Note: the PDK is modified. The flow below ran on ASAP7 with modified .lib files, in which the cells' delays, pin capacitances and power were randomly rescaled. The results are therefore not those of the original ASAP7. The other PDK files (.lef, .gds, wire RC) are unchanged.

$ cat src/rtl/number_guess_pkg.sv
// Shared types and constants for the number-guessing game datapath.
// Holds the round state encoding, hint codes and small counter helpers.
package number_guess_pkg;

  localparam int NUM_W   = 10;
  localparam int TIMER_W = 7;
  localparam int CNT_W   = 3;

  typedef enum logic [2:0] {
    ST_IDLE  = 3'd0,
    ST_FETCH = 3'd1,
    ST_PLAY  = 3'd2,
    ST_HIT   = 3'd3,
    ST_LOST  = 3'd4
  } state_t;

  typedef logic [1:0] hint_t;

  localparam hint_t HINT_NONE  = 2'b00;
  localparam hint_t HINT_LOW   = 2'b01;
  localparam hint_t HINT_HIGH  = 2'b10;
  localparam hint_t HINT_EQUAL = 2'b11;

  function automatic hint_t compare_guess(input logic [NUM_W-1:0] value,
                                          input logic [NUM_W-1:0] target);
    hint_t code;
    if (value < target) begin
      code = HINT_LOW;
    end else if (value > target) begin
      code = HINT_HIGH;
    end else begin
      code = HINT_EQUAL;
    end
    return code;
  endfunction

  function automatic logic [CNT_W-1:0] sat_inc(input logic [CNT_W-1:0] value);
    logic [CNT_W-1:0] result;
    if (value == {CNT_W{1'b1}}) begin
      result = value;
    end else begin
      result = value + CNT_W'(1);
    end
    return result;
  endfunction

endpackage

$ cat src/rtl/round_timer.sv
// Per-round countdown: loads the round time limit and counts down on tick
// enables, stopping at zero.
module round_timer
  import number_guess_pkg::*;
(
  input  logic               clk,
  input  logic               reset,
  input  logic               load,
  input  logic [TIMER_W-1:0] load_val,
  input  logic               tick_en,
  output logic [TIMER_W-1:0] count,
  output logic               zero
);

  // Countdown register; load wins over a coincident tick.
  always_ff @(posedge clk) begin
    if (reset) begin
      count <= {TIMER_W{1'b0}};
    end else if (load) begin
      count <= load_val;
    end else if (tick_en && (count != {TIMER_W{1'b0}})) begin
      count <= count - TIMER_W'(1);
    end else begin
      count <= count;
    end
  end

  assign zero = (count == {TIMER_W{1'b0}});

endmodule

$ cat src/rtl/round_ctrl.sv
// Round controller for the number-guessing game: fetches a secret, runs the
// countdown and guess budget, scores hits and reports a lost game.
module round_ctrl
  import number_guess_pkg::*;
(
  input  logic               clk,
  input  logic               reset,
  input  logic               start,
  input  logic               tick,
  input  logic               submit,
  input  logic [NUM_W-1:0]   guess_val,
  input  logic [TIMER_W-1:0] max_timer,
  input  logic [CNT_W-1:0]   max_guess,
  input  logic [NUM_W-1:0]   secret,
  input  logic               secret_valid,
  output logic               secret_req,
  output logic [TIMER_W-1:0] timer,
  output logic [CNT_W-1:0]   guess,
  output logic [CNT_W-1:0]   round,
  output logic [1:0]         hint,
  output logic               fail
);

  state_t             state;
  state_t             state_nxt;
  logic [NUM_W-1:0]   secret_reg;
  logic [NUM_W-1:0]   secret_nxt;
  logic [CNT_W-1:0]   guess_limit;
  logic [CNT_W-1:0]   limit_nxt;
  logic [CNT_W-1:0]   guess_nxt;
  logic [CNT_W-1:0]   round_nxt;
  hint_t              hint_nxt;
  logic               timer_load;
  logic               timer_tick;
  logic               timer_zero;
  logic [CNT_W:0]     guesses_after;

  round_timer u_round_timer (
    .clk      (clk),
    .reset    (reset),
    .load     (timer_load),
    .load_val (max_timer),
    .tick_en  (timer_tick),
    .count    (timer),
    .zero     (timer_zero)
  );

  // Wrong-guess budget check is done one bit wider so guess+1 never wraps.
  assign guesses_after = {1'b0, guess} + {{CNT_W{1'b0}}, 1'b1};

  // Next-state and next-datapath decode.
  always_comb begin
    state_nxt  = state;
    secret_nxt = secret_reg;
    limit_nxt  = guess_limit;
    guess_nxt  = guess;
    round_nxt  = round;
    hint_nxt   = hint;
    timer_load = 1'b0;
    timer_tick = 1'b0;
    case (state)
      ST_IDLE: begin
        if (start) begin
          round_nxt = {CNT_W{1'b0}};
          hint_nxt  = HINT_NONE;
          state_nxt = ST_FETCH;
        end else begin
          state_nxt = ST_IDLE;
        end
      end
      ST_FETCH: begin
        if (secret_valid) begin
          secret_nxt = secret;
          timer_load = 1'b1;
          guess_nxt  = {CNT_W{1'b0}};
          hint_nxt   = HINT_NONE;
          // A zero guess budget would lose before any guess; treat it as one.
          limit_nxt  = (max_guess == {CNT_W{1'b0}}) ? CNT_W'(1) : max_guess;
          state_nxt  = ST_PLAY;
        end else begin
          state_nxt = ST_FETCH;
        end
      end
      ST_PLAY: begin
        timer_tick = tick;
        if (submit) begin
          guess_nxt = sat_inc(guess);
          hint_nxt  = compare_guess(guess_val, secret_reg);
          if (guess_val == secret_reg) begin
            state_nxt = ST_HIT;
          end else if ((guesses_after >= {1'b0, guess_limit}) || timer_zero) begin
            state_nxt = ST_LOST;
          end else begin
            state_nxt = ST_PLAY;
          end
        end else if (timer_zero) begin
          state_nxt = ST_LOST;
        end else begin
          state_nxt = ST_PLAY;
        end
      end
      ST_HIT: begin
        round_nxt = sat_inc(round);
        hint_nxt  = HINT_EQUAL;
        state_nxt = ST_FETCH;
      end
      ST_LOST: begin
        if (start) begin
          round_nxt = {CNT_W{1'b0}};
          state_nxt = ST_FETCH;
        end else begin
          state_nxt = ST_LOST;
        end
      end
      default: begin
        state_nxt = ST_IDLE;
      end
    endcase
  end

  // State and output registers; status flags follow the state being entered.
  always_ff @(posedge clk) begin
    if (reset) begin
      state       <= ST_IDLE;
      secret_reg  <= {NUM_W{1'b0}};
      guess_limit <= CNT_W'(1);
      guess       <= {CNT_W{1'b0}};
      round       <= {CNT_W{1'b0}};
      hint        <= HINT_NONE;
      fail        <= 1'b0;
      secret_req  <= 1'b0;
    end else begin
      state       <= state_nxt;
      secret_reg  <= secret_nxt;
      guess_limit <= limit_nxt;
      guess       <= guess_nxt;
      round       <= round_nxt;
      hint        <= hint_nxt;
      fail        <= (state_nxt == ST_LOST);
      secret_req  <= (state_nxt == ST_FETCH);
    end
  end

endmodule

$ cat config.mk
export PLATFORM = asap7
export DESIGN_NAME = round_ctrl
export DESIGN_NICKNAME = d
export VERILOG_FILES = /design/src/rtl/number_guess_pkg.sv /design/src/rtl/round_timer.sv /design/src/rtl/round_ctrl.sv
export SDC_FILE = /design/constraint.sdc
export NUM_CORES = 1
export LEC_CHECK = 0
export BC_NLDM_LIB_FILES = /design/modified/asap7sc7p5t_AO_RVT_FF_nldm_211120.lib /design/modified/asap7sc7p5t_INVBUF_RVT_FF_nldm_220122.lib /design/modified/asap7sc7p5t_OA_RVT_FF_nldm_211120.lib /design/modified/asap7sc7p5t_SIMPLE_RVT_FF_nldm_211120.lib /design/modified/asap7sc7p5t_SEQ_RVT_FF_nldm_220123.lib
export BUFFER_PORTS_ARGS = -buffer_cell BUFx2_ASAP7_75t_R
export CAP_MARGIN = 20
export CORE_MARGIN = 2
export CORE_UTILIZATION = 45
export CORNER = BC
export CTS_BUF_LIST = BUFx16f_ASAP7_75t_R
export CTS_CLUSTER_SIZE = 10
export DETAILED_ROUTE_END_ITERATION = 8
export GPL_TIMING_DRIVEN = 0
export PLACE_DENSITY = 0.8
export SLEW_MARGIN = 20
export SYNTH_ARGS = -nofsm -noshare
export SYNTH_HDL_FRONTEND = slang
export SYNTH_SLANG_ARGS = --single-unit
$ cat constraint.sdc
# times in ps, capacitances in fF
create_clock -name clk -period 176 [get_ports clk]
set_input_delay 8.8 -clock clk [delete_from_list [all_inputs] [get_ports clk]]
set_output_delay 8.8 -clock clk [all_outputs]
set_load 2 [all_outputs]
$ cat asap7_excerpts/config.mk
# Some lines of asap7/config.mk
# A value set with ?= is a default, which the design's own settings replace.
export DONT_USE_CELLS          = *x1p*_ASAP7* *xp*_ASAP7*
export DONT_USE_CELLS          += SDF* ICG*
export IO_PLACER_H             ?= M4
export IO_PLACER_V             ?= M5
export PLACE_DENSITY ?= 0.60
export MIN_ROUTING_LAYER       ?= M2
export MIN_CLK_ROUTING_LAYER   ?= M4
export MAX_ROUTING_LAYER       ?= M7
$ cat asap7_excerpts/tech.lef
# Some lines of asap7/lef/asap7_tech_1x_201209.lef
LAYER M1
  TYPE ROUTING ;
  DIRECTION VERTICAL ;
  PITCH 0.036 ;
  WIDTH 0.018 ;
END M1
LAYER M2
  TYPE ROUTING ;
  DIRECTION HORIZONTAL ;
  WIDTH 0.018 ;
  PITCH 0.045 0.036 ;
END M2
LAYER M3
  TYPE ROUTING ;
  DIRECTION VERTICAL ;
  PITCH 0.036 ;
  WIDTH 0.018 ;
END M3
LAYER M4
  TYPE ROUTING ;
  DIRECTION HORIZONTAL ;
  PITCH 0.048 ;
  WIDTH 0.024 ;
END M4
LAYER M5
  TYPE ROUTING ;
  DIRECTION VERTICAL ;
  PITCH 0.048 ;
  WIDTH 0.024 ;
END M5
LAYER M6
  TYPE ROUTING ;
  DIRECTION HORIZONTAL ;
  PITCH 0.064 ;
  WIDTH 0.032 ;
END M6
LAYER M7
  TYPE ROUTING ;
  DIRECTION VERTICAL ;
  PITCH 0.064 ;
  WIDTH 0.032 ;
  TYPE ROUTING ;
  DIRECTION VERTICAL ;
END M7
# Some lines of asap7/lef/asap7sc7p5t_28_R_1x_220121a.lef
SITE asap7sc7p5t
  CLASS CORE ;
  SIZE 0.054 BY 0.270 ;
END asap7sc7p5t
$ cat asap7_excerpts/setRC.tcl
# Some lines of asap7/setRC.tcl
# kohm/um and fF/um, for estimates until the routed wires are extracted.
set_layer_rc -layer M2 -resistance 4.62311E-02 -capacitance 1.84542E-01
set_layer_rc -layer M3 -resistance 3.63251E-02 -capacitance 1.53955E-01
set_layer_rc -layer M4 -resistance 2.03083E-02 -capacitance 1.89434E-01
set_layer_rc -layer M5 -resistance 1.93005E-02 -capacitance 1.71593E-01
set_layer_rc -layer M6 -resistance 1.18619E-02 -capacitance 1.76146E-01
set_layer_rc -layer M7 -resistance 1.25311E-02 -capacitance 1.47030E-01
set_wire_rc -signal -resistance 3.23151E-02 -capacitance 1.73323E-01
set_wire_rc -clock -resistance 5.13971E-02 -capacitance 1.44549E-01
$ cat asap7_excerpts/modified/cells.lib
/* modified .lib: these are not the original PDK's values */
/* An excerpt, not the whole library; the values are the modified ones that the flow read. Cells:
   for some kinds of gate, the type with the most instances after synthesis of run 1. It also covers
   part of the worst setup path after layout of run 1. Some of that path's arcs have their delay
   table, with only the index points near the path's slews and loads. The other tables are samples,
   cut to their first index points. All files have the units and conditions of the first. Everything
   else is left out. */
/* /design/modified/asap7sc7p5t_AO_RVT_FF_nldm_211120.lib (modified) */
library (asap7sc7p5t_AO_RVT_FF_nldm_211120) {
  delay_model : table_lookup;
  capacitive_load_unit (1,ff);
  leakage_power_unit : "1pW";
  time_unit : "1ps";
  voltage_unit : "1V";
  nom_voltage : 0.77;
  lu_table_template (delay_template_7x7_x1) {
    variable_1 : input_net_transition;
    variable_2 : total_output_net_capacitance;
  }
  cell (AO21x1_ASAP7_75t_R) {
    area : 0.08748;
    leakage_power () {
      value : 36.0866;
    }
    pin (Y) {
      direction : output;
      function : "(A1 * A2) + (B)";
      timing () {
        related_pin : "A1";
        timing_sense : positive_unate;
        timing_type : combinational;
        cell_rise (delay_template_7x7_x1) {
          index_1 ("5, 10");
          index_2 ("0.72, 1.44, 2.88");
          values ( \
            "10.7058, 12.6808, 16.2183", \
            "11.4681, 13.4463, 16.9791" \
          );
        }
      }
    }
    pin (A1) {
      direction : input;
      capacitance : 0.576607;
    }
    pin (A2) {
      direction : input;
      capacitance : 0.589781;
    }
    pin (B) {
      direction : input;
      capacitance : 0.590051;
    }
  }
}
/* /design/modified/asap7sc7p5t_INVBUF_RVT_FF_nldm_220122.lib (modified) */
library (asap7sc7p5t_INVBUF_RVT_FF_nldm_211120) {
  lu_table_template (delay_template_7x7_x1) {
    variable_1 : input_net_transition;
    variable_2 : total_output_net_capacitance;
  }
  cell (BUFx2_ASAP7_75t_R) {
    area : 0.0729;
    leakage_power () {
      value : 33.9217;
    }
    pin (Y) {
      direction : output;
      function : "A";
      timing () {
        related_pin : "A";
        timing_sense : positive_unate;
        timing_type : combinational;
        cell_rise (delay_template_7x7_x1) {
          index_1 ("5, 10");
          index_2 ("1.44, 2.88, 5.76");
          values ( \
            "10.0097, 11.8137, 15.0126", \
            "11.2125, 13.0119, 16.2127" \
          );
        }
      }
    }
    pin (A) {
      direction : input;
      capacitance : 0.571272;
    }
  }
  cell (INVx1_ASAP7_75t_R) {
    area : 0.04374;
    leakage_power () {
      value : 12.068;
    }
    pin (Y) {
      direction : output;
      function : "!A";
      timing () {
        related_pin : "A";
        timing_sense : negative_unate;
        timing_type : combinational;
        cell_rise (delay_template_7x7_x1) {
          index_1 ("5, 10, 20");
          index_2 ("0.72, 1.44");
          values ( \
            "4.53029, 6.25288", \
            "5.8195, 7.71972", \
            "7.64398, 10.168" \
          );
        }
      }
    }
    pin (A) {
      direction : input;
      capacitance : 0.629019;
    }
  }
}
/* /design/modified/asap7sc7p5t_OA_RVT_FF_nldm_211120.lib (modified) */
library (asap7sc7p5t_OA_RVT_FF_nldm_211120) {
  lu_table_template (delay_template_7x7_x1) {
    variable_1 : input_net_transition;
    variable_2 : total_output_net_capacitance;
  }
  power_lut_template (power_template_7x7_x1) {
    variable_1 : input_transition_time;
    variable_2 : total_output_net_capacitance;
  }
  cell (OA211x2_ASAP7_75t_R) {
    area : 0.11664;
    leakage_power () {
      value : 78.0077;
    }
    pin (Y) {
      direction : output;
      function : "(A1 * B * C) + (A2 * B * C)";
      timing () {
        related_pin : "A1";
        timing_sense : positive_unate;
        timing_type : combinational;
        cell_rise (delay_template_7x7_x1) {
          index_1 ("5, 10");
          index_2 ("1.44, 2.88, 5.76");
          values ( \
            "12.3898, 14.2358, 17.2849", \
            "13.2984, 15.0832, 18.1469" \
          );
        }
      }
      internal_power () {
        related_pin : "C";
        when : "(!A1 * A2 * B)";
        rise_power (power_template_7x7_x1) {
          index_1 ("5, 10, 20");
          index_2 ("1.44, 2.88");
          values ( \
            "0.353132, 0.362363", \
            "0.349857, 0.358776", \
            "0.345792, 0.353327" \
          );
        }
      }
    }
    pin (A1) {
      direction : input;
      capacitance : 0.638576;
    }
    pin (A2) {
      direction : input;
      capacitance : 0.673094;
    }
    pin (B) {
      direction : input;
      capacitance : 0.51568;
    }
    pin (C) {
      direction : input;
      capacitance : 0.527768;
    }
  }
}
/* /design/modified/asap7sc7p5t_SIMPLE_RVT_FF_nldm_211120.lib (modified) */
library (asap7sc7p5t_SIMPLE_RVT_FF_nldm_250407) {
  lu_table_template (delay_template_7x7) {
    variable_1 : input_net_transition;
    variable_2 : total_output_net_capacitance;
  }
  power_lut_template (power_template_7x7) {
    variable_1 : input_transition_time;
    variable_2 : total_output_net_capacitance;
  }
  cell (AND3x1_ASAP7_75t_R) {
    area : 0.08748;
    cell_leakage_power : 33.5308;
    leakage_power () {
      value : 33.5308;
    }
    pin (Y) {
      direction : output;
      function : "(A * B * C)";
    }
    pin (A) {
      direction : input;
      capacitance : 0.816653;
    }
    pin (B) {
      direction : input;
      capacitance : 0.765559;
    }
    pin (C) {
      direction : input;
      capacitance : 0.806771;
    }
  }
  cell (AND3x4_ASAP7_75t_R) {
    area : 0.20412;
    pin (Y) {
      direction : output;
      function : "(A * B * C)";
      timing () {
        related_pin : "B";
        timing_sense : positive_unate;
        timing_type : combinational;
        cell_fall (delay_template_7x7) {
          index_1 ("10, 20, 40");
          index_2 ("2.88, 5.76, 11.52");
          values ( \
            "22.3527, 25.0954, 29.6273", \
            "26.083, 28.8184, 33.3505", \
            "32.7534, 35.5562, 40.1461" \
          );
        }
      }
    }
    pin (A) {
      direction : input;
      capacitance : 1.35657;
    }
    pin (B) {
      direction : input;
      capacitance : 1.30089;
    }
    pin (C) {
      direction : input;
      capacitance : 1.34524;
    }
  }
  cell (MAJx2_ASAP7_75t_R) {
    area : 0.13122;
    cell_leakage_power : 50.3055;
    leakage_power () {
      value : 50.3055;
    }
    pin (Y) {
      direction : output;
      function : "(A * B) + (A * C) + (B * C)";
      timing () {
        related_pin : "A";
        timing_sense : positive_unate;
        timing_type : combinational;
        cell_rise (delay_template_7x7) {
          index_1 ("5, 10");
          index_2 ("1.44, 2.88, 5.76");
          values ( \
            "12.7268, 14.6958, 18.0642", \
            "13.8329, 15.7989, 19.1591" \
          );
        }
      }
    }
    pin (A) {
      direction : input;
      capacitance : 0.627085;
    }
    pin (B) {
      direction : input;
      capacitance : 1.18816;
    }
    pin (C) {
      direction : input;
      capacitance : 1.02321;
    }
  }
  cell (NAND2x1_ASAP7_75t_R) {
    area : 0.08748;
    cell_leakage_power : 51.8462;
    leakage_power () {
      value : 51.8462;
    }
    pin (Y) {
      direction : output;
      function : "(!A) + (!B)";
      timing () {
        related_pin : "A";
        timing_sense : negative_unate;
        timing_type : combinational;
        cell_rise (delay_template_7x7) {
          index_1 ("5, 10");
          index_2 ("0.72, 1.44, 2.88");
          values ( \
            "4.96316, 6.24461, 8.73555", \
            "6.01215, 7.30125, 9.80915" \
          );
        }
      }
      internal_power () {
        related_pin : "B";
        rise_power (power_template_7x7) {
          index_1 ("5, 10, 20");
          index_2 ("0.72, 1.44");
          values ( \
            "0.411797, 0.450228", \
            "0.375583, 0.408926", \
            "0.362781, 0.382727" \
          );
        }
      }
    }
    pin (A) {
      direction : input;
      capacitance : 1.07898;
    }
    pin (B) {
      direction : input;
      capacitance : 1.08055;
    }
  }
  cell (NOR2x1_ASAP7_75t_R) {
    area : 0.08748;
    cell_leakage_power : 20.1841;
    leakage_power () {
      value : 20.1841;
    }
    pin (Y) {
      direction : output;
      function : "(!A * !B)";
    }
    pin (A) {
      direction : input;
      capacitance : 0.99139;
    }
    pin (B) {
      direction : input;
      capacitance : 1.00481;
    }
  }
  cell (NOR2x2_ASAP7_75t_R) {
    area : 0.1458;
    pin (Y) {
      direction : output;
      function : "(!A * !B)";
      timing () {
        related_pin : "B";
        timing_sense : negative_unate;
        timing_type : combinational;
        cell_fall (delay_template_7x7) {
          index_1 ("10, 20");
          index_2 ("1.44, 2.88, 5.76");
          values ( \
            "8.14398, 10.381, 14.3643", \
            "10.0965, 13.0549, 17.7939" \
          );
        }
      }
    }
    pin (A) {
      direction : input;
      capacitance : 1.91856;
    }
    pin (B) {
      direction : input;
      capacitance : 2.02619;
    }
  }
  cell (OR2x2_ASAP7_75t_R) {
    area : 0.08748;
    cell_leakage_power : 59.8074;
    leakage_power () {
      value : 59.8074;
    }
    pin (Y) {
      direction : output;
      function : "(A) + (B)";
    }
    pin (A) {
      direction : input;
      capacitance : 0.556895;
    }
    pin (B) {
      direction : input;
      capacitance : 0.554881;
    }
  }
  cell (OR3x2_ASAP7_75t_R) {
    area : 0.10206;
    pin (Y) {
      direction : output;
      function : "(A) + (B) + (C)";
      timing () {
        related_pin : "B";
        timing_sense : positive_unate;
        timing_type : combinational;
        cell_fall (delay_template_7x7) {
          index_1 ("5, 10, 20");
          index_2 ("1.44, 2.88");
          values ( \
            "17.9267, 20.12", \
            "18.7237, 20.9139", \
            "20.4074, 22.5916" \
          );
        }
      }
    }
    pin (A) {
      direction : input;
      capacitance : 0.634934;
    }
    pin (B) {
      direction : input;
      capacitance : 0.59474;
    }
    pin (C) {
      direction : input;
      capacitance : 0.624106;
    }
  }
  cell (XOR2x2_ASAP7_75t_R) {
    area : 0.16038;
    cell_leakage_power : 121.444;
    leakage_power () {
      value : 121.444;
    }
    pin (Y) {
      direction : output;
      function : "(A * !B) + (!A * B)";
      timing () {
        related_pin : "A";
        timing_sense : non_unate;
        timing_type : combinational;
        cell_rise (delay_template_7x7) {
          index_1 ("5, 10");
          index_2 ("1.44, 2.88");
          values ( \
            "17.8379, 19.8343", \
            "18.971, 20.9705" \
          );
        }
      }
    }
    pin (A) {
      direction : input;
      capacitance : 0.985868;
    }
    pin (B) {
      direction : input;
      capacitance : 1.07092;
    }
  }
}
/* /design/modified/asap7sc7p5t_SEQ_RVT_FF_nldm_220123.lib (modified) */
library (asap7sc7p5t_SEQ_RVT_FF_nldm_220123) {
  lu_table_template (delay_template_7x7) {
    variable_1 : input_net_transition;
    variable_2 : total_output_net_capacitance;
  }
  power_lut_template (passive_power_template_7x1) {
    variable_1 : input_transition_time;
  }
  cell (DFFHQNx1_ASAP7_75t_R) {
    area : 0.2916;
    leakage_power () {
      value : 100.968;
    }
    pin (QN) {
      direction : output;
      function : "IQN";
    }
    pin (CLK) {
      direction : input;
      capacitance : 0.574211;
      internal_power () {
        when : "(!D * !QN)";
        fall_power (passive_power_template_7x1) {
          index_1 ("5, 10, 20");
          values ( \
            "0.729938, 0.724046, 0.718802" \
          );
        }
      }
    }
    pin (D) {
      direction : input;
      capacitance : 0.683485;
    }
    ff (IQN,IQNN) {
      clocked_on : "CLK";
      next_state : "!D";
    }
  }
  cell (DFFHQNx2_ASAP7_75t_R) {
    area : 0.30618;
    pin (QN) {
      direction : output;
      function : "IQN";
      timing () {
        related_pin : "CLK";
        timing_sense : non_unate;
        timing_type : rising_edge;
        cell_rise (delay_template_7x7) {
          index_1 ("5, 10, 20");
          index_2 ("1.44, 2.88, 5.76");
          values ( \
            "24.0169, 26.3683, 30.115", \
            "24.9727, 27.3227, 31.083", \
            "26.5513, 28.9009, 32.6462" \
          );
        }
      }
    }
    pin (CLK) {
      direction : input;
      capacitance : 0.574155;
    }
    pin (D) {
      direction : input;
      capacitance : 0.683708;
    }
    ff (IQN,IQNN) {
      clocked_on : "CLK";
      next_state : "!D";
    }
  }
}
(results with the modified .lib)
### Yosys cells after proc, flatten, opt, wreduce, memory -nomap -nowiden

Cells that the tools add are included.

* bits in registers: 33
* input bits: 36
* output and inout port bits: 17
* logic and storage cells: 73

* add/subtract/negate cells: 4
* $lt $le $gt $ge: 3
* equality and inequality tests: 15
* muxes and demuxes: 27
* reduce and logical (&&, ||, !) cells: 15

Operators with widths (number)
* 3-bit 2-to-1 mux: 11
* 3-bit case mux with 5 select lines: 1
* 7-bit 2-to-1 mux: 2
* 3-bit == test, second input constant: 4
* 3-bit case mux with 2 select lines: 2
* 10-bit == test: 1
* 10-bit > comparator: 1
* 10-bit < comparator: 1
* 2-bit 2-to-1 mux: 5
* 2-bit != test, second input constant: 5
* 2-bit case mux with 4 select lines: 1
* 4-bit AND reduction: 2
* 7-bit logical NOT: 1
* 7-bit nonzero test: 1
* 7-bit by 1-bit subtractor with 7-bit output, second input constant: 1
* 3-bit by 1-bit adder with 3-bit output, second input constant: 2
* 3-bit by 1-bit == test with 1-bit output, second input constant: 2
* 3-bit by 2-bit == test with 1-bit output, second input constant: 2
* 3-bit logical NOT: 2
* 2-bit nonzero test: 3
* 1-bit 2-to-1 mux: 5
* 3-bit by 1-bit adder with 4-bit output, second input constant: 1
* 4-bit by 3-bit >= comparator with 1-bit output: 1
* 4-bit nonzero test: 1
* 6 further kinds: 6

### Longest topological paths before layout

Gate-level depths: netlist of run 1.

* depth in word-level cells: 8
* depth in mapped cells: 7
* mapped depth without buffers: 6

### Hierarchy

A second synthesis of run 1 with hierarchy kept.

* cell total of the unflattened synthesis: 223
* area, all modules: 28.212 um^2

By module, submodules not included
* round_ctrl: instances 1, cells each 167, area each 21.374 um^2, sequential area each 7.290 um^2
* round_timer: instances 1, cells each 56, area each 6.838 um^2, sequential area each 2.041 um^2

### Least setup slack after synthesis of run 1

Ideal clock, no wire load.

* path type: register to register
* start: register u_round_timer.count[0]
* end: register u_round_timer.count[3]
* library setup time: 4.2 ps
* arrival: 176.2 ps
* data required time: 171.8 ps
* slack: -4.5 ps
* cell stages (with the launch flop): 7
* buffers on the path: 0
* period minus slack after synthesis: 180.5 ps
* cells stage by stage: DFFHQNx1 AND4x2 AND4x2 NOR2x2 AND3x2 AND5x1 OR3x2

* cells in the longest elaborated chain, start to end: 3
* elaborated cells on any way between the ends: 6
* those cells by class: 1 x add/sub; 2 x mux; 3 x reduce/logical

Ends and longest elaborated chain
* from (decl): RTL line round_timer.sv:11 `output logic [TIMER_W-1:0] count,`
* from (signal assigned): RTL line round_timer.sv:18 `count <= {TIMER_W{1'b0}};`
* from (signal assigned): RTL line round_timer.sv:20 `count <= load_val;`
* from (signal assigned): RTL line round_timer.sv:22 `count <= count - TIMER_W'(1);`
* 7-bit by 1-bit subtractor with 7-bit output / 7-bit nonzero test (equally long branches): RTL line round_timer.sv:22, round_timer.sv:21
* 7-bit 2-to-1 mux / 1-bit logical AND (equally long branches): RTL line round_timer.sv:21 `end else if (tick_en && (count != {TIMER_W{1'b0}})) begin`
* 7-bit 2-to-1 mux / 2-bit nonzero test (equally long branches)

Several ways; a longest one is shown, not always the timed one. The select of a mux whose other input is x is not followed.
A chain may end at the register's enable or synchronous reset.

### Final worst setup path of run 1

Same ends and word-level chain as after synthesis.

### The excerpt's cells in the synthesized netlist of run 1

Cells by type
* DFFHQNx1: number 32, area 9.331 um^2
* INVx1: number 29, area 1.268 um^2
* OA211x2: number 20, area 2.333 um^2
* NAND2x1: number 20, area 1.750 um^2
* AND3x1: number 12, area 1.050 um^2
* BUFx2: number 11, area 0.802 um^2
* OR2x2: number 10, area 0.875 um^2
* AO21x1: number 9, area 0.787 um^2
* XOR2x2: number 8, area 1.283 um^2
* MAJx2: number 5, area 0.656 um^2
* NOR2x1: number 3, area 0.262 um^2
* NOR2x2: number 1, area 0.146 um^2
* OR3x2: number 1, area 0.102 um^2
* other types (17): number 56, area 6.357 um^2
* all cells: number 217, area 27.002 um^2

### Worst setup path after layout of run 1, arc by arc

Loads are pin plus wire capacitance. Wire resistance can move a delay away from a plain table lookup.

* path type: register to register
* launch clock arrival: 23.2 ps

Arcs
* DFFHQNx2: timing arc CLK to QN, edge in and out rise to rise, input wire delay 0.0 ps, slew at the input 5.7 ps, load 3.54 fF, arc delay 27.2 ps
* AND4x2: timing arc D to Y, edge in and out rise to rise, input wire delay 0.3 ps, slew at the input 13.8 ps, load 1.86 fF, arc delay 31.0 ps
* AND4x2: timing arc D to Y, edge in and out rise to rise, input wire delay 0.2 ps, slew at the input 14.6 ps, load 3.11 fF, arc delay 34.0 ps
* NOR2x2: timing arc B to Y, edge in and out rise to fall, input wire delay 0.4 ps, slew at the input 19.2 ps, load 3.14 fF, arc delay 13.2 ps
* AND3x4: timing arc B to Y, edge in and out fall to fall, input wire delay 0.3 ps, slew at the input 15.0 ps, load 3.50 fF, arc delay 24.7 ps
* AND5x1: timing arc E to Y, edge in and out fall to fall, input wire delay 0.2 ps, slew at the input 10.6 ps, load 0.74 fF, arc delay 21.0 ps
* OR3x2: timing arc B to Y, edge in and out fall to fall, input wire delay 0.1 ps, slew at the input 7.6 ps, load 0.74 fF, arc delay 17.3 ps

* arrival: 193.2 ps
* data required time: 196.7 ps
* slack: 3.5 ps

(results with the modified .lib)
==> results.txt, run 1 <==
----------------------------------------------------
[Timing]
  Final Critical Period ... 173 ps
  Final hold violation count ... 0
  Fmax ... 5800 MHz
  Total count of max-transition violations in the final report ... 0
  Normalized max-slew margin ... 85.9%
  Fin crit share ... 98.0%
  Slew at the pin with the worst max-slew slack ... 45.1 ps
  Final-report setup violation count ... 0
  Largest clock skew in the final design ... 1.82 ps
  Worst Hold Slack ... 0.470 ps

[Die]
  DIE HEIGHT ... 11.7 um
  Number of I/O pins ... 53
  Std cell rows ... 28
  Placeable Area ... 58.0 um^2
  Initial core utilization ... 46.6%
  Die X ... 11.7 um
  Area of the die ... 138 um^2

[Worst setup path]
  Worst endpoint required time ... 197 ps
  R2r worst-path depth ... 6
  Worst setup EP type ... flop
  Start point of the critical path ... u_round_timer.count[0]
  Maximum fanout along the worst path ... 4
  Critical setup path kind ... flop to flop
  Worst reg2reg path endpoint ... u_round_timer.count[3]
  Capture point of the worst path ... u_round_timer.count[3]
  Reg2Reg Setup Slack ... 3 ps
  Critical path launch point type ... flop
  Crit Reg-Reg Startpoint ... u_round_timer.count[0]
  Data arrival time of the critical path ... 193 ps

[Routing]
  Total number of vias ... 2180
  Routed via count divided by cell count ... 6.21
  Drc violations ... 0
  Count of nets left with antenna violations after detail routing ... 0
  Pre-Repair DR Iteration Count ... 3
  Drt total wl ... 595 um
  First-iteration detailed-routing DRC count ... 28
  Wire length per cell ... 1.70 um

[Synthesis]
  Number of cells produced by synthesis ... 217
  Syn_area_per_cell ... 0.124 um^2
  Post-Synthesis Net Count ... 253
  Fraction of the yosys area taken by sequential cells ... 34.6%
  Share of flip-flops with an asynchronous set or reset after synthesis ... 0%
  Post-synthesis cell type with the largest combined area ... DFFHQNx1_ASAP7_75t_R
  Yosys reg bits ... 32
  Dominant cells by area after synthesis ... DFFHQNx1_ASAP7_75t_R 35%, OA211x2_ASAP7_75t_R 8.6%, NAND2x1_ASAP7_75t_R 6.5%
  Post-Synthesis Cell Area ... 27.0 um^2
  Commonest register cell after synthesis ... DFFHQNx1_ASAP7_75t_R
  Post-synthesis cell type count ... 30
  Synth top area share ... 34.6%
  Yosys warning count ... 1

[Layout]
  Area Growth Syn to Fin ... 32.5%
  Net count of the finished layout ... 330
  Number of diodes ... 0
  Share of post-route cells with drive strength above 1 ... 53.6%
  Total of fill cells in the finished design ... 301
  Finished Layout Cells ... 351
  Max reg flops ... 10
  Post-route cell area ... 35.8 um^2

[Place]
  RD Place Congestion ... 0.520
  Quantity of I/O buffers inserted on ports ... 51
  Placed standard-cell area ... 32.4 um^2
  Placed cells ... 324
  Dpl hpwl ... 453 um

[CTS]
  CTS sink cnt ... 32
  Root buf cell ... BUFx16f_ASAP7_75t_R
  TritonCTS clock tree ... done
  Clock insertion delay at the later pin of the skew report ... 24 ps
  Reg clk slew, reported paths ... 6 ps
  Maximum number of buffers from clock root to sink ... 2
  Number of buffers created by CTS ... 5
  Total number of H-tree levels ... 2

[Power]
  Maximum VDD drop ... 9.02 mV
  PwrDens ... 27300 nW/um^2
  Leakage power ... 13.8 nW

[Run]
  Number of max-capacitance violations reported ... 0

[Global route]
  Maximum number of pins on one net before global-route repair ... 11
  Wire length of the first global-routing pass ... 919 um
  Overall global routing resource usage ... 5.12%
  Total congestion overflow ... 0
  Via count of the first global-routing pass ... 2001

[Min path]
  Hold Path Class ... input port to flop

[Outcome]
  Outcome ... complete, no violations

----------------------------------------------------
## area by class of cell
type | count | area (um^2) | share of cell area (%)
Sequential cell | 32 | 9.37 | 26.2
Inverter | 29 | 1.27 | 3.55
Timing Repair Buffer | 70 | 5.25 | 14.7
Clock buffer | 5 | 1.60 | 4.48
Tap cell | 56 | 1.63 | 4.56
Buffer | 11 | 0.802 | 2.24
Clock inverter | 3 | 0.146 | 0.407
Multi-Input combinational cell | 145 | 15.7 | 43.9
## power by group
part           switching, W  internal [W]
logic             0.0000703      0.000121
registers         0.0000118      0.000298
clock network      0.000125      0.000349
## per-layer routing
metal	part of all wire, %	vias to the layer above	wire (um)	GRT usage, %
M7	0	-	0	0
M5	6.7	0	40	2.36
M1	-	903	-	-
M2	37	1120	222	10.4
M6	0	0	0	0
M3	46	124	276	9.62
M4	9.4	33	56	2.85
## timing repair
item	in CTS	in global routing
endpoints found under the setup margin	2	2
pin swaps	2	3
setup buffers	3	7
hold endpoints to repair	4	5
hold buffers	4	5
gates resized for setup	1	3
## worst max-delay path, stage by stage (launching register included)
cell                  delay (ps)
DFFHQNx2_ASAP7_75t_R          27
AND4x2_ASAP7_75t_R            31
AND4x2_ASAP7_75t_R            34
NOR2x2_ASAP7_75t_R            13
AND3x4_ASAP7_75t_R            25
AND5x1_ASAP7_75t_R            21
OR3x2_ASAP7_75t_R             17
## worst min-delay path by stage
stage	from	depth (start not counted)	slack [ps]	end
after floorplan	max_timer[6]	2	13	u_round_timer.count[6]
after global placement	max_timer[6]	3	23	u_round_timer.count[6]
after detailed placement	max_timer[6]	3	23	u_round_timer.count[6]
after CTS	secret[0]	2	0.01	secret_reg[0]
after global routing	secret[0]	2	0.1	secret_reg[0]
final	secret[9]	2	0.5	secret_reg[9]
## synth_stat cells, types with 2 or more instances
cell type,count
NOR2x1_ASAP7_75t_R,3
AOI21x1_ASAP7_75t_R,7
OAI21x1_ASAP7_75t_R,2
AND4x2_ASAP7_75t_R,3
AND2x2_ASAP7_75t_R,8
AND3x1_ASAP7_75t_R,12
AOI211x1_ASAP7_75t_R,2
OA21x2_ASAP7_75t_R,6
OR2x2_ASAP7_75t_R,10
OR4x1_ASAP7_75t_R,3
AO21x1_ASAP7_75t_R,9
BUFx2_ASAP7_75t_R,11
AND4x1_ASAP7_75t_R,3
XNOR2x2_ASAP7_75t_R,4
MAJx2_ASAP7_75t_R,5
DFFHQNx1_ASAP7_75t_R,32
OR3x1_ASAP7_75t_R,8
OA211x2_ASAP7_75t_R,20
INVx1_ASAP7_75t_R,29
NAND2x1_ASAP7_75t_R,20
AND5x1_ASAP7_75t_R,4
XOR2x2_ASAP7_75t_R,8
## placed cells by master, fill, tap and decap left out, drive strengths merged
| cell | instances |
|---|---|
| BUF | 86 |
| INV | 32 |
| DFFHQN | 32 |
| NAND2 | 20 |
| OA211 | 20 |
| AND3 | 13 |
| OR2 | 10 |
| AO21 | 9 |
| OR3 | 9 |
| AND2 | 8 |
| XOR2 | 8 |
| AOI21 | 7 |
| OA21 | 6 |
| AND4 | 6 |
| MAJ | 5 |
| XNOR2 | 4 |
| AND5 | 4 |
| NOR2 | 4 |
| OR4 | 3 |
| AOI211 | 2 |
| OAI21 | 2 |
| OA33 | 1 |
| AO22 | 1 |
| AO221 | 1 |
| OAI22 | 1 |
| AOI221 | 1 |
## logic make-up (layout without fill, tap and decap cells)
logic type | after synthesis | count (layout) | share of synthesized area, %
simple gates | 77 | 77 | 26.3
compound gates | 51 | 51 | 21.9
buf+inv | 40 | 118 | 7.67
flops | 32 | 32 | 34.6
xor+xnor | 12 | 12 | 7.13
fa+ha+maj | 5 | 5 | 2.43
## stage by stage
step                      setup TNS, ps  setup WS (ps)  total power, W  util (%)
after floorplan                   -3.40          -3.40        0.000449         -
after global placement            -14.6          -10.5        0.000489      55.8
after detailed placement          -15.1          -10.9        0.000491      55.8
after CTS                             0           2.40        0.000969      59.8
after global routing             -0.262         -0.262        0.000993      61.7
final                                 0           3.50        0.000975      61.7
No activity file was read; power rests on OpenSTA's default activity.
==> inputs of run 2 (changes only) <==
- HOLD_SLACK_MARGIN: not set -> 10.0
- SETUP_SLACK_MARGIN: not set -> 30.0
(results with the modified .lib)
==> results.txt, run 2 (same netlist as run 1, synthesis figures left out) <==
----------------------------------------------------
[Global route]
  Routing layer with the top usage in global route ... M3 (was M2)
  Maximum number of pins on one net before global-route repair ... 11 (unchanged)
  Via count of the first global-routing pass ... 2282 (was 2001)
  Total congestion overflow ... 0 (unchanged)
  Overall global routing resource usage ... 5.53% (was 5.12%)
  Routing usage on M4 ... 2.29% (was 2.85%)
  Wire length of the first global-routing pass ... 998 um (was 919 um)
  M3 global-route usage ... 11.2% (was 9.62%)
  M2 usage ... 10.6% (was 10.4%)

[Worst setup path]
  Critical path launch point type ... flop (unchanged)
  Crit Reg-Reg Startpoint ... u_round_timer.count[2] (was u_round_timer.count[0])
  Capture point of the worst path ... u_round_timer.count[3] (unchanged)
  Data arrival time of the critical path ... 189 ps (was 193 ps)
  Start point of the critical path ... u_round_timer.count[2] (was u_round_timer.count[0])
  Maximum fanout along the worst path ... 3 (was 4)
  Critical setup path kind ... flop to flop (unchanged)
  Reg2Reg Setup Slack ... 8 ps (was 3 ps)
  Worst setup EP type ... flop (unchanged)
  Worst endpoint required time ... 197 ps (about the same)
  R2r worst-path depth ... 6 (unchanged)
  Worst reg2reg path endpoint ... u_round_timer.count[3] (unchanged)

[Run]
  Number of max-capacitance violations reported ... 0 (unchanged)

[Place]
  Dpl hpwl ... 455 um (was 453 um)
  Worst setup slack after placement ... -11.0 ps (was -10.9 ps)
  RD Place Congestion ... 0.530 (was 0.520)
  Placed standard-cell area ... 32.7 um^2 (was 32.4 um^2)
  Placed cells ... 324 (unchanged)
  Quantity of I/O buffers inserted on ports ... 51 (unchanged)

[Routing]
  M4 Routed Length ... 65 um (was 56 um)
  M3 wire len ... 311 um (was 276 um)
  First-iteration detailed-routing DRC count ... 38 (was 28)
  Total number of vias ... 2351 (was 2180)
  Routed via count divided by cell count ... 6.19 (was 6.21)
  Detailed-routing wirelength on M2 ... 223 um (was 222 um)
  Count of nets left with antenna violations after detail routing ... 0 (unchanged)
  Pre-Repair DR Iteration Count ... 4 (was 3)
  Drc violations ... 0 (unchanged)
  Wire length per cell ... 1.69 um (was 1.70 um)
  Drt total wl ... 642 um (was 595 um)

[Timing]
  Final hold violation count ... 0 (unchanged)
  Worst Hold Slack ... 10.7 ps (was 0.470 ps)
  Fin crit share ... 95.2% (was 98.0%)
  Slew at the pin with the worst max-slew slack ... 43.7 ps (was 45.1 ps)
  Slack of the critical path ... 8.38 ps (was 3.50 ps)
  Final Critical Period ... 168 ps (was 173 ps)
  Setup repair after global routing missed its margin ... true
  Fmax ... 5970 MHz (was 5800 MHz)
  Final-report setup violation count ... 0 (unchanged)
  Total count of max-transition violations in the final report ... 0 (unchanged)
  Largest clock skew in the final design ... 2.23 ps (was 1.82 ps)
  Normalized max-slew margin ... 86.3% (was 85.9%)

[Layout]
  Net count of the finished layout ... 360 (was 330)
  Max reg flops ... 10 (unchanged)
  Number of diodes ... 0 (unchanged)
  Area used by multi-input combinational logic ... 16.1 um^2 (was 15.7 um^2)
  Most common cell after layout, fill and taps aside ... BUFx2_ASAP7_75t_R (unchanged)
  Finished Layout Cells ... 380 (was 351)
  Post-route cell area ... 38.6 um^2 (was 35.8 um^2)
  Total of fill cells in the finished design ... 293 (was 301)
  Area taken by flip-flops and latches ... 9.36 um^2 (was 9.37 um^2)
  Share of post-route cells with drive strength above 1 ... 59.6% (was 53.6%)
  Most frequent cells in the layout ... 91 x BUFx2_ASAP7_75t_R, 30 x DFFHQNx1_ASAP7_75t_R, 28 x INVx1_ASAP7_75t_R, 20 x NAND2x1_ASAP7_75t_R, 20 x OA211x2_ASAP7_75t_R (was 71 x BUFx2_ASAP7_75t_R, 31 x INVx1_ASAP7_75t_R, 29 x DFFHQNx1_ASAP7_75t_R, 20 x NAND2x1_ASAP7_75t_R, 20 x OA211x2_ASAP7_75t_R)
  Area Growth Syn to Fin ... 42.9% (was 32.5%)

[Die]
  DIE HEIGHT ... 11.7 um (unchanged)
  Area of the die ... 138 um^2 (unchanged)
  Die X ... 11.7 um (unchanged)
  Placeable Area ... 58.0 um^2 (unchanged)
  Number of I/O pins ... 53 (unchanged)
  Initial core utilization ... 46.6% (unchanged)
  Std cell rows ... 28 (unchanged)

[CTS]
  Root buf cell ... BUFx16f_ASAP7_75t_R (unchanged)
  Number of buffers created by CTS ... 5 (unchanged)
  Maximum number of buffers from clock root to sink ... 2 (unchanged)
  Clock insertion delay at the later pin of the skew report ... 25 ps (was 24 ps)
  TritonCTS clock tree ... done (unchanged)
  Total number of H-tree levels ... 2 (unchanged)
  Reg clk slew, reported paths ... 7 ps (was 6 ps)
  CTS sink cnt ... 32 (unchanged)

[Min path]
  Depth of the worst hold-timing path ... 3 (was 2)
  Hold Path Class ... input port to flop (unchanged)

[Power]
  Switching pwr ... 0.000218 W (was 0.000207 W)
  Power share of the combinational group ... 22.0% (was 19.6%)
  PwrDens ... 26100 nW/um^2 (was 27300 nW/um^2)
  Sum of internal, switching and leakage power ... 0.00101 W (was 0.000975 W)
  Maximum VDD drop ... 8.76 mV (was 9.02 mV)
  Internal power summed over all cells ... 0.000788 W (was 0.000768 W)
  Portion of total power attributed to the clock network ... 47.4% (was 48.6%)
  Reg power frac ... 30.6% (was 31.8%)
  Leakage power ... 14.7 nW (was 13.8 nW)
  Net Sw Frac ... 21.6% (was 21.2%)

[Outcome]
  Outcome ... complete, no violations (unchanged)

----------------------------------------------------
## run 2: cell count changes in the layout (fill, tap and decap cells not counted), sizes merged
cell  before  now
INV       32   31
BUF       86  116
## run 2: per-stage QoR
step | setup TNS, ps | util, %
floorplan | -3.35 | -
detailed placement | -16.4 | 56.4
CTS | 0 | 65.8
global placement | -13.1 | 56.4
finish | 0 | 66.5
global route | 0 | 66.5
## run 2: timing repair
item / in CTS / in global routing
setup buffers: 16 / 4
setup endpoints to repair: 8 / 8
gates resized for setup: 6 / 0
pin swaps: 11 / 6
hold buffers: 28 / 1
hold endpoints to repair: 22 / 1
## run 2: power by group through the flow
stage | logic, W | clock network, W | registers, W
3_5_place_dp | 0.000178 | 0 | 0.000315
3_3_place_gp | 0.000176 | 0 | 0.000315
4_1_cts | 0.000214 | 0.000476 | 0.000309
2_1_floorplan | 0.000138 | 0 | 0.000314
6_report | 0.000221 | 0.000477 | 0.000308
5_1_grt | 0.000228 | 0.000487 | 0.000308
## run 2: worst min path at each step
stage | startpoint | end | slack (ps)
after global placement | max_timer[6] | u_round_timer.count[6] | 23
after detailed placement | max_timer[6] | u_round_timer.count[6] | 24
after global routing | max_timer[5] | u_round_timer.count[5] | 10
final | reset | u_round_timer.count[6] | 11
after CTS | secret[0] | secret_reg[0] | 10
after floorplan | max_timer[6] | u_round_timer.count[6] | 13
## run 2: layer usage
| layer | share of wire [%] | vias up |
|---|---|---|
| M6 | 0 | 0 |
| M1 | - | 962 |
| M4 | 10 | 37 |
| M7 | 0 | - |
| M2 | 35 | 1208 |
| M3 | 48 | 144 |
| M5 | 6.4 | 0 |
## run 2: area by class of cell
cell class / count / share of cell area, %
multi-input cells: 145 / 41.7
flip-flops and latches: 32 / 24.3
repair buffers: 100 / 20.0
well taps: 56 / 4.23
clock buffers: 5 / 4.16
inverters: 29 / 3.33
plain buffers: 11 / 2.08
clock inverters: 2 / 0.302
## run 2: worst max-delay path: stages, from the launching register on
cell                  delay (ps)
DFFHQNx2_ASAP7_75t_R          25
AND4x2_ASAP7_75t_R            31
AND4x2_ASAP7_75t_R            34
NOR2x2_ASAP7_75t_R            13
AND3x4_ASAP7_75t_R            22
AND5x1_ASAP7_75t_R            21
OR3x2_ASAP7_75t_R             17
==> inputs of run 3 (changes only) <==
--- a/config.mk
+++ b/config.mk
@@ -6,4 +6,5 @@
 export NUM_CORES = 1
 export LEC_CHECK = 0
+export ABC_AREA = 1
 export BC_NLDM_LIB_FILES = /design/modified/asap7sc7p5t_AO_RVT_FF_nldm_211120.lib /design/modified/asap7sc7p5t_INVBUF_RVT_FF_nldm_220122.lib /design/modified/asap7sc7p5t_OA_RVT_FF_nldm_211120.lib /design/modified/asap7sc7p5t_SIMPLE_RVT_FF_nldm_211120.lib /design/modified/asap7sc7p5t_SEQ_RVT_FF_nldm_220123.lib
 export BUFFER_PORTS_ARGS = -buffer_cell BUFx2_ASAP7_75t_R
@@ -17,5 +18,5 @@
 export GPL_TIMING_DRIVEN = 0
 export HOLD_SLACK_MARGIN = 10.0
-export PLACE_DENSITY = 0.8
+export PLACE_DENSITY = 0.78
 export SETUP_SLACK_MARGIN = 30.0
 export SLEW_MARGIN = 20
==> constraint.sdc (replaced) <==
# times in ps, capacitances in fF
create_clock -name clk -period 176 [get_ports clk]
set_input_delay 8.8 -clock clk [delete_from_list [all_inputs] [get_ports clk]]
set_output_delay 8.8 -clock clk [all_outputs]
set_load 5 [all_outputs]
(results with the modified .lib)
==> results.txt, run 3 <==
----------------------------------------------------
[Worst setup path]
  Slowest cell on the critical path ... DFFHQNx1_ASAP7_75t_R (was AND4x2_ASAP7_75t_R)
  Critical path's largest stage delay ... 33 ps (was 34 ps)
  Cell class contributing the biggest share of worst-path delay ... buffers and inverters (was simple AND/OR/NAND/NOR gates)
  Logic depth of the worst path, buffers included ... 7 (was 6)
  R2r worst-path depth ... 7 (was 6)
  Maximum fanout along the worst path ... 10 (was 3)
  Worst endpoint required time ... 193 ps (was 197 ps)
  Buf/Inv on CP ... 3 (was 0)
  Worst setup EP type ... flop (unchanged)
  CP cell instances ... OR3x1 -> INVx2 -> NAND2x2 -> BUFx3 -> OAI21x1 -> AOI21x1 -> BUFx2 (was AND4x2 -> AND4x2 -> NOR2x2 -> AND3x4 -> AND5x1 -> OR3x2)
  Critical setup path kind ... flop to flop (unchanged)
  Data arrival time of the critical path ... 140 ps (was 189 ps)
  Critical path launch point type ... flop (unchanged)

[Global route]
  Routing layer with the top usage in global route ... M2 (was M3)
  M3 global-route usage ... 10.3% (was 11.2%)
  Total congestion overflow ... 0 (unchanged)
  M2 usage ... 10.5% (was 10.6%)
  Wire length of the first global-routing pass ... 1.07 mm (was 998 um)
  Maximum number of pins on one net before global-route repair ... 11 (unchanged)
  Overall global routing resource usage ... 5.30% (was 5.53%)
  Routing usage on M4 ... 2.84% (was 2.29%)
  Via count of the first global-routing pass ... 2403 (was 2282)

[Power]
  Power share of the combinational group ... 30.6% (was 22.0%)
  Maximum VDD drop ... 11.8 mV (was 8.76 mV)
  Internal power summed over all cells ... 0.000850 W (was 0.000788 W)
  Net Sw Frac ... 27.3% (was 21.6%)
  Leakage power ... 15.5 nW (was 14.7 nW)
  Switching pwr ... 0.000319 W (was 0.000218 W)
  Reg power frac ... 27.8% (was 30.6%)
  PwrDens ... 27500 nW/um^2 (was 26100 nW/um^2)
  Portion of total power attributed to the clock network ... 41.6% (was 47.4%)

[CTS]
  Number of buffers created by CTS ... 5 (unchanged)
  CTS sink cnt ... 32 (unchanged)
  Reg clk slew, reported paths ... 6 ps (was 7 ps)
  TritonCTS clock tree ... done (unchanged)
  Clock insertion delay at the later pin of the skew report ... 24 ps (was 25 ps)
  Maximum number of buffers from clock root to sink ... 2 (unchanged)
  Root buf cell ... BUFx16f_ASAP7_75t_R (unchanged)
  PostCTS Resize Cnt ... 0 (was 6)
  Total number of H-tree levels ... 2 (unchanged)

[Die]
  Initial core utilization ... 47.7% (was 46.6%)
  Placeable Area ... 67.8 um^2 (was 58.0 um^2)
  Std cell rows ... 30 (was 28)
  Area of the die ... 156 um^2 (was 138 um^2)
  Die X ... 12.5 um (was 11.7 um)
  Number of I/O pins ... 53 (unchanged)
  DIE HEIGHT ... 12.5 um (was 11.7 um)

[Timing]
  Setup repair after global routing missed its margin ... false (was true)
  Final-report setup violation count ... 0 (unchanged)
  Final hold violation count ... 0 (unchanged)
  Normalized max-slew margin ... 87.6% (was 86.3%)
  Fin crit share ... 69.7% (was 95.2%)
  Largest clock skew in the final design ... 1.70 ps (was 2.23 ps)
  Slew at the pin with the worst max-slew slack ... 39.5 ps (was 43.7 ps)
  Final Critical Period ... 123 ps (was 168 ps)
  Fmax ... 8150 MHz (was 5970 MHz)
  Setup TNS ... 0 ps (unchanged)
  Total count of max-transition violations in the final report ... 0 (unchanged)
  Worst Hold Slack ... 11.6 ps (was 10.7 ps)
  Slack of the critical path ... 53.2 ps (was 8.38 ps)

[Routing]
  Drc violations ... 0 (unchanged)
  Count of nets left with antenna violations after detail routing ... 0 (unchanged)
  Routed via count divided by cell count ... 5.66 (was 6.19)
  Wire length per cell ... 1.51 um (was 1.69 um)
  Total number of vias ... 2438 (was 2351)
  First-iteration detailed-routing DRC count ... 35 (was 38)
  Pre-Repair DR Iteration Count ... 2 (was 4)
  Drt total wl ... 651 um (was 642 um)

[Synthesis]
  List of most frequent post-synthesis cells ... 49 x NAND2x1_ASAP7_75t_R, 48 x INVx1_ASAP7_75t_R, 32 x DFFHQNx1_ASAP7_75t_R (was 32 x DFFHQNx1_ASAP7_75t_R, 29 x INVx1_ASAP7_75t_R, 20 x NAND2x1_ASAP7_75t_R, 20 x OA211x2_ASAP7_75t_R, 12 x AND3x1_ASAP7_75t_R)
  Post-synthesis cell type with the largest combined area ... DFFHQNx1_ASAP7_75t_R (unchanged)
  Yosys reg bits ... 32 (unchanged)
  Syn_area_per_cell ... 0.119 um^2 (was 0.124 um^2)
  Dominant cells by area after synthesis ... DFFHQNx1_ASAP7_75t_R 29%, NAND2x1_ASAP7_75t_R 13%, OAI21x1_ASAP7_75t_R 7.6% (was DFFHQNx1_ASAP7_75t_R 35%, OA211x2_ASAP7_75t_R 8.6%, NAND2x1_ASAP7_75t_R 6.5%)
  Commonest register cell after synthesis ... DFFHQNx1_ASAP7_75t_R (unchanged)
  Yosys warning count ... 1 (unchanged)
  Post-synthesis cell type count ... 32 (was 30)
  Number of cells produced by synthesis ... 272 (was 217)
  Synth top area share ... 28.9% (was 34.6%)
  Post-Synthesis Cell Area ... 32.3 um^2 (was 27.0 um^2)
  Post-Synthesis Net Count ... 308 (was 253)
  Fraction of the yosys area taken by sequential cells ... 28.9% (was 34.6%)
  Leading cell type by number of instances after synthesis ... NAND2x1_ASAP7_75t_R (was DFFHQNx1_ASAP7_75t_R)
  Share of flip-flops with an asynchronous set or reset after synthesis ... 0% (unchanged)

[Layout]
  Total of fill cells in the finished design ... 353 (was 293)
  Area taken by flip-flops and latches ... 9.33 um^2 (was 9.36 um^2)
  Post-route cell area ... 42.5 um^2 (was 38.6 um^2)
  Net count of the finished layout ... 406 (was 360)
  Most frequent cells in the layout ... 96 x BUFx2_ASAP7_75t_R, 49 x NAND2x1_ASAP7_75t_R, 48 x INVx1_ASAP7_75t_R, 32 x DFFHQNx1_ASAP7_75t_R, 21 x OAI21x1_ASAP7_75t_R (was 91 x BUFx2_ASAP7_75t_R, 30 x DFFHQNx1_ASAP7_75t_R, 28 x INVx1_ASAP7_75t_R, 20 x NAND2x1_ASAP7_75t_R, 20 x OA211x2_ASAP7_75t_R)
  Most common cell after layout, fill and taps aside ... BUFx2_ASAP7_75t_R (unchanged)
  Share of post-route cells with drive strength above 1 ... 45.3% (was 59.6%)
  Number of diodes ... 0 (unchanged)
  Area used by multi-input combinational logic ... 19.3 um^2 (was 16.1 um^2)
  Area Growth Syn to Fin ... 31.5% (was 42.9%)
  Share of the core filled with cells ... 62.7% (was 66.5%)
  Max reg flops ... 10 (unchanged)

[Run]
  Number of max-capacitance violations reported ... 0 (unchanged)

[Place]
  Worst setup slack after placement ... 53.7 ps (was -11.0 ps)
  Placed standard-cell area ... 37.8 um^2 (was 32.7 um^2)
  Dpl hpwl ... 518 um (was 455 um)
  Quantity of I/O buffers inserted on ports ... 51 (unchanged)
  RD Place Congestion ... 0.530 (about the same)

[Min path]
  Hold Path Class ... input port to flop (unchanged)
  Depth of the worst hold-timing path ... 3 (unchanged)

[Outcome]
  Outcome ... complete, no violations (unchanged)

----------------------------------------------------
-- run 3: cell count changes in the layout (fill, tap and decap cells not counted), moves of 7 or more --
cell	before	now
AND2x2_ASAP7_75t_R	8	0
AND3x1_ASAP7_75t_R	11	1
AOI21x1_ASAP7_75t_R	7	16
BUFx3_ASAP7_75t_R	18	2
INVx1_ASAP7_75t_R	28	48
INVx2_ASAP7_75t_R	3	10
NAND2x1_ASAP7_75t_R	20	49
NAND2x2_ASAP7_75t_R	0	7
OA211x2_ASAP7_75t_R	20	13
OAI21x1_ASAP7_75t_R	2	21
-- run 3: area by class of cell --
cell class	count	area share, %
well taps	60	4.12
plain buffers	9	1.89
flip-flops and latches	32	22.0
clock inverters	3	0.480
inverters	60	6.76
clock buffers	5	3.77
repair buffers	91	15.6
multi-input cells	171	45.4
-- run 3: worst paths after layout --
check	startpoint	end	slack (ps)
worst min register to register	guess[2]	guess[2]	27
worst max-delay path	state[0]	u_round_timer.count[0]	53
worst min-delay path	max_guess[1]	guess_limit[1]	12
worst max register to register	state[0]	u_round_timer.count[0]	53
-- run 3: routing by layer --
layer	wire (um)	part of all wire (%)	vias up
M7	0	0	-
M6	0	0	0
M5	46	7.1	0
M4	68	10	30
M3	300	46	110
M2	235	36	1247
M1	-	-	1051
-- run 3: kinds of logic (layout without fill, tap and decap cells) --
| logic type | count (synthesis) | in the layout | synth area share [%] |
|---|---|---|---|
| and+or+nand+nor | 84 | 84 | 27.3 |
| xor gates and xnor gates | 11 | 11 | 5.46 |
| buffers and inverters | 69 | 168 | 11.4 |
| AOI/OAI and AO/OA | 74 | 74 | 26.1 |
| adders and majority gates | 2 | 2 | 0.812 |
| DFF | 32 | 32 | 28.9 |
-- run 3: worst reg2reg max path: stages, from the launching register on --
cell and delay, ps:
DFFHQNx1_ASAP7_75t_R 33, OR3x1_ASAP7_75t_R 14, INVx2_ASAP7_75t_R 7, NAND2x2_ASAP7_75t_R 14, BUFx3_ASAP7_75t_R 21, OAI21x1_ASAP7_75t_R 9
AOI21x1_ASAP7_75t_R 8, BUFx2_ASAP7_75t_R 10
-- run 3: power groups by stage --
stage | Clock [W] | Combinational (W) | Sequential [W]
6_report | 0.000487 | 0.000358 | 0.000325
5_1_grt | 0.000496 | 0.000371 | 0.000326
3_3_place_gp | 0 | 0.000331 | 0.000329
2_1_floorplan | 0 | 0.000281 | 0.000328
4_1_cts | 0.000488 | 0.000359 | 0.000325
3_5_place_dp | 0 | 0.000334 | 0.000329
-- run 3: per-stage QoR --
step	power, W	cells
final	0.00117	431
after global routing	0.00119	431
after CTS	0.00117	431
after detailed placement	0.000663	383
after global placement	0.000660	383
after floorplan	0.000608	272
-- run 3: repair_timing --
item                      4_1_cts  5_1_grt
hold endpoints to repair       25        0
setup buffers                   0        0
hold buffers                   40        0
